===== src/rtl/neuron_layer_driver.sv =====
// Layer sequencer for a serial neuron MAC: walks every neuron of a layer,
// fetches its weights and bias, issues one MAC operation per neuron and
// collects the results into a single vector offered under valid/ready.
module neuron_layer_driver #(
   parameter int NUM_INPUTS  = 8,
   parameter int NUM_NEURONS = 4,
   parameter int X_W         = 8,
   parameter int W_W         = 8,
   parameter int B_W         = 32,
   parameter int OUT_W       = 16,
   parameter int ADDR_W      = 2
) (
   input  logic                         clk,
   input  logic                         rst,
   input  logic                         cmd_valid,
   output logic                         cmd_ready,
   input  logic [NUM_INPUTS*X_W-1:0]    cmd_x_flat,
   input  logic [1:0]                   cmd_act_sel,
   input  logic [NUM_INPUTS-1:0]        cmd_mask,
   output logic                         prm_rd_en,
   output logic [ADDR_W-1:0]            prm_rd_addr,
   input  logic [NUM_INPUTS*W_W-1:0]    prm_rd_w,
   input  logic [B_W-1:0]               prm_rd_bias,
   output logic                         mac_in_valid,
   input  logic                         mac_in_ready,
   output logic [B_W-1:0]               mac_bias,
   output logic [NUM_INPUTS*X_W-1:0]    mac_x_flat,
   output logic [NUM_INPUTS*W_W-1:0]    mac_w_flat,
   output logic [1:0]                   mac_act_sel,
   output logic [NUM_INPUTS-1:0]        mac_mask_flat,
   input  logic                         mac_out_valid,
   input  logic [OUT_W-1:0]             mac_out_data,
   output logic                         res_valid,
   input  logic                         res_ready,
   output logic [NUM_NEURONS*OUT_W-1:0] res_flat,
   output logic                         busy,
   output logic                         err_stray
);

   typedef enum logic [2:0] {
      S_IDLE        = 3'd0,
      S_FETCH       = 3'd1,
      S_WAIT_DATA   = 3'd2,
      S_ISSUE       = 3'd3,
      S_WAIT_RESULT = 3'd4,
      S_DONE        = 3'd5
   } state_t;

   localparam logic [ADDR_W-1:0] LAST_N = ADDR_W'(NUM_NEURONS - 1);

   state_t                        state_q, state_d;
   logic [ADDR_W-1:0]             n_q, n_d;
   logic [ADDR_W-1:0]             addr_q, addr_d;
   logic [NUM_INPUTS*X_W-1:0]     x_q, x_d;
   logic [NUM_INPUTS*W_W-1:0]     w_q, w_d;
   logic [B_W-1:0]                bias_q, bias_d;
   logic [1:0]                    sel_q, sel_d;
   logic [NUM_INPUTS-1:0]         mask_q, mask_d;
   logic [NUM_NEURONS*OUT_W-1:0]  res_q, res_d;
   logic                          err_q, err_d;

   // Next-state, payload capture, result collection and stray detection.
   always_comb begin
      state_d = state_q;
      n_d     = n_q;
      addr_d  = addr_q;
      x_d     = x_q;
      w_d     = w_q;
      bias_d  = bias_q;
      sel_d   = sel_q;
      mask_d  = mask_q;
      res_d   = res_q;

      // A result is only expected while waiting for one; anything else is stray.
      if (mac_out_valid && (state_q != S_WAIT_RESULT)) begin
         err_d = 1'b1;
      end else begin
         err_d = err_q;
      end

      case (state_q)
         S_IDLE: begin
            if (cmd_valid) begin
               x_d     = cmd_x_flat;
               sel_d   = cmd_act_sel;
               mask_d  = cmd_mask;
               res_d   = '0;
               n_d     = '0;
               addr_d  = '0;
               state_d = S_FETCH;
            end else begin
               state_d = S_IDLE;
            end
         end
         S_FETCH: begin
            state_d = S_WAIT_DATA;
         end
         S_WAIT_DATA: begin
            w_d     = prm_rd_w;
            bias_d  = prm_rd_bias;
            state_d = S_ISSUE;
         end
         S_ISSUE: begin
            if (mac_in_ready) begin
               state_d = S_WAIT_RESULT;
            end else begin
               state_d = S_ISSUE;
            end
         end
         S_WAIT_RESULT: begin
            if (mac_out_valid) begin
               for (int k = 0; k < NUM_NEURONS; k++) begin
                  if (n_q == ADDR_W'(k)) begin
                     res_d[k*OUT_W +: OUT_W] = mac_out_data;
                  end else begin
                     res_d[k*OUT_W +: OUT_W] = res_q[k*OUT_W +: OUT_W];
                  end
               end
               if (n_q == LAST_N) begin
                  state_d = S_DONE;
               end else begin
                  n_d     = n_q + 1'b1;
                  addr_d  = n_q + 1'b1;
                  state_d = S_FETCH;
               end
            end else begin
               state_d = S_WAIT_RESULT;
            end
         end
         S_DONE: begin
            if (res_ready) begin
               state_d = S_IDLE;
            end else begin
               state_d = S_DONE;
            end
         end
         default: begin
            state_d = S_IDLE;
         end
      endcase
   end

   // State and datapath registers with synchronous reset.
   always_ff @(posedge clk) begin
      if (rst) begin
         state_q <= S_IDLE;
         n_q     <= '0;
         addr_q  <= '0;
         x_q     <= '0;
         w_q     <= '0;
         bias_q  <= '0;
         sel_q   <= 2'b00;
         mask_q  <= '0;
         res_q   <= '0;
         err_q   <= 1'b0;
      end else begin
         state_q <= state_d;
         n_q     <= n_d;
         addr_q  <= addr_d;
         x_q     <= x_d;
         w_q     <= w_d;
         bias_q  <= bias_d;
         sel_q   <= sel_d;
         mask_q  <= mask_d;
         res_q   <= res_d;
         err_q   <= err_d;
      end
   end

   assign cmd_ready     = (state_q == S_IDLE);
   assign busy          = (state_q != S_IDLE);
   assign prm_rd_en     = (state_q == S_FETCH);
   assign prm_rd_addr   = addr_q;
   assign mac_in_valid  = (state_q == S_ISSUE);
   assign res_valid     = (state_q == S_DONE);
   assign mac_bias      = bias_q;
   assign mac_x_flat    = x_q;
   assign mac_w_flat    = w_q;
   assign mac_act_sel   = sel_q;
   assign mac_mask_flat = mask_q;
   assign res_flat      = res_q;
   assign err_stray     = err_q;

endmodule

===== config.mk =====
export PLATFORM = asap7
export DESIGN_NAME = neuron_layer_driver
export DESIGN_NICKNAME = d
export VERILOG_FILES = /design/src/rtl/neuron_layer_driver.sv
export SDC_FILE = /design/constraint.sdc
export NUM_CORES = 1
export LEC_CHECK = 0
export BUFFER_PORTS_ARGS = -buffer_cell BUFx4_ASAP7_75t_R
export CORE_MARGIN = 2.5
export CORE_UTILIZATION = 30
export CORNER = BC
export DETAILED_ROUTE_END_ITERATION = 12
export PLACE_DENSITY = 0.58
export SETUP_SLACK_MARGIN = 2.0
export SYNTH_ARGS = -nofsm -noshare
export SYNTH_HDL_FRONTEND = slang
export SYNTH_SLANG_ARGS = --single-unit

===== constraint.sdc =====
# times in ps, capacitances in fF
create_clock -name clk -period 210 [get_ports clk]
set_input_delay 31.5 -clock clk [delete_from_list [all_inputs] [get_ports clk]]
set_output_delay 31.5 -clock clk [all_outputs]
set_load 2 [all_outputs]

==> results of run 1 <==
sequential cells by signal (all words and copies together) (netlist names):
| signal | flops |
|---|---|
| state_q | 3 |
| mac_bias | 32 |
| mac_w_flat | 64 |
| mac_mask_flat | 8 |
| prm_rd_addr | 2 |
| err_stray | 1 |
| res_flat | 64 |
| mac_x_flat | 64 |
| mac_act_sel | 2 |
stage by stage:
stage / worst slack [ps] / power, mW / setup TNS [ps] / instances
after floorplan: 33.0 / 2.83 / 0 / 1174
after global placement: 15.0 / 3.31 / 0 / 1710
after detailed placement: 12.1 / 3.31 / 0 / 1710
after CTS: -7.37 / 4.73 / -24.4 / 1924
after global routing: -9.45 / 4.92 / -270 / 1965
final: -5.29 / 4.77 / -29.9 / 1965
per-layer routing:
metal	wire length (um)	up-vias	track usage
M1	-	5100	-
M2	1950	6814	0.167
M3	2230	896	0.144
M4	755	244	0.0503
M5	350	0	0.0314
M6	0	0	0
M7	0	-	0
cells in the mapped netlist, drive strengths merged:
cell,count
AND2,4
AND3,6
AND4,65
AO21,146
AO221,1
AOI21,1
AOI221,1
BUF,102
DFFHQN,240
INV,243
NAND2,100
NAND3,3
NOR2,66
OA21,2
OA211,188
OAI21,1
OR3,5
what timing repair did:
item                                    4_1_cts  5_1_grt
setup buffers                                14       13
hold buffers                                174       21
cloned                                        2        7
endpoints found under the hold margin       171       21
resized for setup                            24       50
pin swaps                                     2        6
endpoints found under the setup margin        5      144
power breakdown:
group	switching, mW	internal, mW	leakage, nW
clock	0.639	0.660	5.09
sequential	0.0822	1.96	39.2
combinational	0.612	0.827	106
worst paths after layout:
check	start	slack [ps]	to
setup / recovery	state_q[0]$_SDFF_PP0_	-5	mac_w_flat[46]$_SDFFE_PP0P_
setup reg to reg	state_q[0]$_SDFF_PP0_	-5	mac_w_flat[46]$_SDFFE_PP0P_
hold / removal	prm_rd_w[46]	3	mac_w_flat[46]$_SDFFE_PP0P_
hold reg to reg	res_flat[52]$_SDFFE_PP0P_	51	res_flat[52]$_SDFFE_PP0P_
final cells by class:
| class | instances | area (um^2) |
|---|---|---|
| flip-flops and latches | 240 | 70.0 |
| clock buffers | 20 | 4.94 |
| fillers | 2275 | 263 |
| clock inverters | 4 | 0.365 |
| well taps | 162 | 4.72 |
| multi-input cells | 589 | 60.4 |
| repair buffers | 707 | 69.5 |
| inverters | 243 | 10.8 |
logic make-up after synthesis:
family	count (synthesis)	synth area share
compound gates	340	0.243
buf+inv	345	0.128
flops	240	0.472
simple gates	249	0.157
worst max-delay path: stages (launching register included):
cell and delay [ps]:
DFFHQNx2 46, BUFx6f 16, BUFx6f 12, INVx4 4, OR3x4 43, BUFx6f 20, BUFx12f 15, NAND2x1 14
OA211x2 21
==> out/metrics.yaml, run 1 <==
logic_synthesis:
  synth_cell_type_count: 26
  yosysSeqAreaShare: 0.472
  synth.ff_latch_count: 240
  synth.avg_cell_area_um2: 0.126
  yosysWarnings: 1
  synthesis.area_um2: 148
  syn-num-nets: 1366
  synth_area_leaders: "DFFHQNx1 47%, OA211x2 15%, INVx1 7.0%"
  synth_top_cell_by_area: "DFFHQNx1"
  netlist_instances: 1174
  netlist.area_leader.share: 0.472
floorplanning:
  initial_core_util: 0.306
  io_pins: 434
  core_area_um2: 484
  die_w_um: 27.2
  die_h_um: 27.2
  dieArea_um2: 741
  rows: 81
clocking:
  clock_latency_ps: 63
  path_clk_slew_ps: 18
  cts_buffers: 15
  htreeDepth: 1
  clockBufferDepth: 3
  cts_tree: "built"
  clockRootBuffer: "BUFx8"
  clock_sinks: 240
pwr:
  power_density_nw_per_um2: 21600
  peakVddDrop_v: 0.00749
  leakage_nw: 150
timing:
  slew_headroom: 0.457
  max_freq_mhz: 4640
  min_period_ps: 215
  finalWorstSetupSlack_ps: -5.29
  hold_viol_final: 0
  slew_violations: 0
  finalCritPeriodShare: 1.03
  hold_ws_ps: 2.65
  clock_skew_ps: 4.87
  setup_violations: 13
  rsz0062_at_grt: "yes"
  worst_pin_slew_ps: 174
worst_setup_path:
  reg2regPathDepth: 8
  worstSetupStartpointType: "flip-flop"
  arrival_ps: 273
  required_ps: 267
  path_max_fanout: 32
  path_class: "reg -> reg"
  worstSetupEndpointType: "flip-flop"
drt:
  routed_wl_um: 5290
  wire_per_inst_um: 2.69
  drt-vias-per-instance: 6.64
  drt_pre_antenna_iters: 4
  detail-route-antenna-nets: 0
  vias: 13100
  drc: 0
  drt_iter0_drc: 195
placed_design:
  dpl_cell_area_um2: 194
  gp_congestion: 0.558
  dp_hpwl_um: 3900
  io_buffers: 433
run:
  max_cap_viol_count: 0
global_route:
  grt_max_degree: 67
  grt_pass1_vias: 11900
  grt_usage: 0.0795
  grt_overflow_total: 0
  grt_pass1_wl_um: 7350
finish:
  syn_to_final_growth_pct: 48.9
  final_cell_mix: "428 x BUFx4, 239 x DFFHQNx1, 236 x INVx1"
  fin_util: 0.456
  drive_gt1_frac: 0.547
  insertedDiodeCount: 0
  finalNetCount: 1988
  finalInstanceArea_um2: 221
  layout_commonest_cell: "BUFx4"
worst_hold_path:
  hold_path_depth: 3
  worstHoldPathType: "in -> reg"
outcome:
  status: "finished with violations"
  violations: "negative setup slack"
No activity file was read; power rests on OpenSTA's default activity.
==> run 2, diff against run 1 <==
==> constraint.sdc (replaced) <==
# times in ps, capacitances in fF
create_clock -name clk -period 210 [get_ports clk]
set_input_delay 31.5 -clock clk [delete_from_list [all_inputs] [get_ports clk]]
set_output_delay 31.5 -clock clk [all_outputs]
set_load 5 [all_outputs]
==> run 2 against run 1 <==
  * The run now ends clean
  * Final cell count fell by 0.41%
  * Routed wire length fell by 2.6%
  * Core utilization fell by 0.66 points
  * Clock power barely moved
  * Setup slack improved by 6.0 ps
  * Power rose by 2.1%
  * Largest cell class unchanged
==> out/metrics.yaml, run 2 (synthesis results as in run 1) <==
worst_setup_path:
  arrival_ps: 178
  ff2ff_setup_slack_ps: 2
  worstSetupStartpointType: "flip-flop"
  path_max_fanout: 4
  reg2regPathDepth: 7
  worstSetupEndpointType: "primary output"
  reg2reg_from: "state_q[0]$_SDFF_PP0_"
  reg2reg_to: "res_flat[55]$_SDFFE_PP0P_"
  required_ps: 179
  path_class: "reg -> out"
pwr:
  switchingPower_mw: 1.46
  leakage_nw: 144
  peakVddDrop_v: 0.00885
  p_seq_frac: 0.417
  p_clk_frac: 0.271
  swShare: 0.299
  power.total_mw: 4.88
  combPwrFrac: 0.312
  power_density_nw_per_um2: 22400
  p_int_mw: 3.42
global_route:
  grt_use_m4: 0.0498
  grt_pass1_wl_um: 7410
  use_m2: 0.168
  grt_use_m3: 0.143
  grt_pass1_vias: 12200
  grt_max_degree: 67
  top_usage_layer: "M2"
  grt_overflow_total: 0
  grt_usage: 0.0798
drt:
  routed_wl_um: 5150
  drc: 0
  drt_iter0_drc: 338
  wire_per_inst_um: 2.63
  vias: 13000
  drt_pre_antenna_iters: 4
  detail-route-antenna-nets: 0
  drt-vias-per-instance: 6.66
timing:
  slew_violations: 0
  min_period_ps: 209
  max_freq_mhz: 4780
  slew_headroom: 0.475
  setup_violations: 0
  worst_pin_slew_ps: 168
  final.setup.tns_ps: 0
  finalCritPeriodShare: 0.996
  clock_skew_ps: 5.47
  rsz0062_at_grt: "yes"
  hold_viol_final: 0
floorplanning:
  die_w_um: 27.2
  core_area_um2: 484
  dieArea_um2: 741
  io_pins: 434
  initial_core_util: 0.306
  die_h_um: 27.2
  rows: 81
placed_design:
  dp_hpwl_um: 3890
  place_inst: 1711
  gp_congestion: 0.564
  io_buffers: 433
  dpl_cell_area_um2: 194
finish:
  final_cell_mix: "428 x BUFx4, 237 x DFFHQNx1, 236 x INVx1"
  layout_commonest_cell: "BUFx4"
  drive_gt1_frac: 0.539
  syn_to_final_growth_pct: 46.7
  finalNetCount: 1979
  fin_cells: 1957
  insertedDiodeCount: 0
  fin_util: 0.449
  finalInstanceArea_um2: 218
clocking:
  cts_tree: "built"
  cts_buffers: 15
  clock_sinks: 240
  htreeDepth: 1
  path_clk_slew_ps: 17
  clockRootBuffer: "BUFx8"
  clockBufferDepth: 3
  clock_latency_ps: 64
worst_hold_path:
  hold_start: "cmd_x_flat[12]"
  hold_path_end: "mac_x_flat[12]$_SDFFE_PP0P_"
  hold_path_depth: 3
  worstHoldPathType: "in -> reg"
run:
  max_cap_viol_count: 0
outcome:
  status: "finished, final reports clean"
## run 2: cell count changes in the layout (fill, tap and decap cells not counted), sizes merged
cell / change
BUF: -7
INV: -1
## run 2: area by class of cell
type                       count  area [um^2]
multi-input combinational    589         59.7
inverter                     243         10.8
timing repair buffer         698         66.7
clock inverter                 3        0.219
tap                          162         4.72
sequential                   240         70.0
clock buffer                  22         5.25
fill                        2339          267
## run 2: per-stage QoR
stage	setup slack [ps]	hold WS [ps]
after global routing	-6.05	0.608
after floorplan	30.9	42.6
after CTS	-3.06	0.00505
after detailed placement	7.79	50.4
final	0.752	2.03
after global placement	10.7	50.7
## run 2: worst max-delay path, cell delays in order (launching register included)
cell and delay, ps:
DFFHQNx2 50, AND3x4 29, BUFx12f 15, INVx4 4
BUFx6f 13
## run 2: how the worst max path moves through the flow
stage                                     start                          end  slack [ps]  cells past startpoint
detailed placement        state_q[0]$_SDFF_PP0_    res_flat[29]$_SDFFE_PP0P_           8                      4
floorplan           prm_rd_addr[0]$_SDFFE_PP0P_    res_flat[53]$_SDFFE_PP0P_          31                      6
CTS                       state_q[2]$_SDFF_PP0_                         busy          -3                      4
finish                    state_q[2]$_SDFF_PP0_                         busy         0.8                      4
global placement          state_q[0]$_SDFF_PP0_  mac_w_flat[56]$_SDFFE_PP0P_          11                      6
global route              state_q[2]$_SDFF_PP0_                         busy          -6                      4
## run 2: metal layers
metal	wire (um)	up-vias
M1	-	5083
M2	1870	6722
M3	2130	967
M4	760	249
M5	386	4
M6	0	0
M7	0	-
## run 2: power by group through the flow
| stage | Combinational [mW] | Sequential [mW] | Clock, mW |
|---|---|---|---|
| 2_1_floorplan | 0.913 | 2.08 | 0 |
| 3_3_place_gp | 1.39 | 2.09 | 0 |
| 3_5_place_dp | 1.39 | 2.09 | 0 |
| 4_1_cts | 1.52 | 2.04 | 1.34 |
| 5_1_grt | 1.59 | 2.04 | 1.39 |
| 6_report | 1.52 | 2.03 | 1.32 |
## run 2: repair_timing
action,in CTS,in global routing
setup buffers,13,2
endpoints found under the hold margin,171,0
gates resized for setup,28,4
setup endpoints to repair,5,33
gates cloned,0,0
pin swaps,3,2
hold buffers,206,0
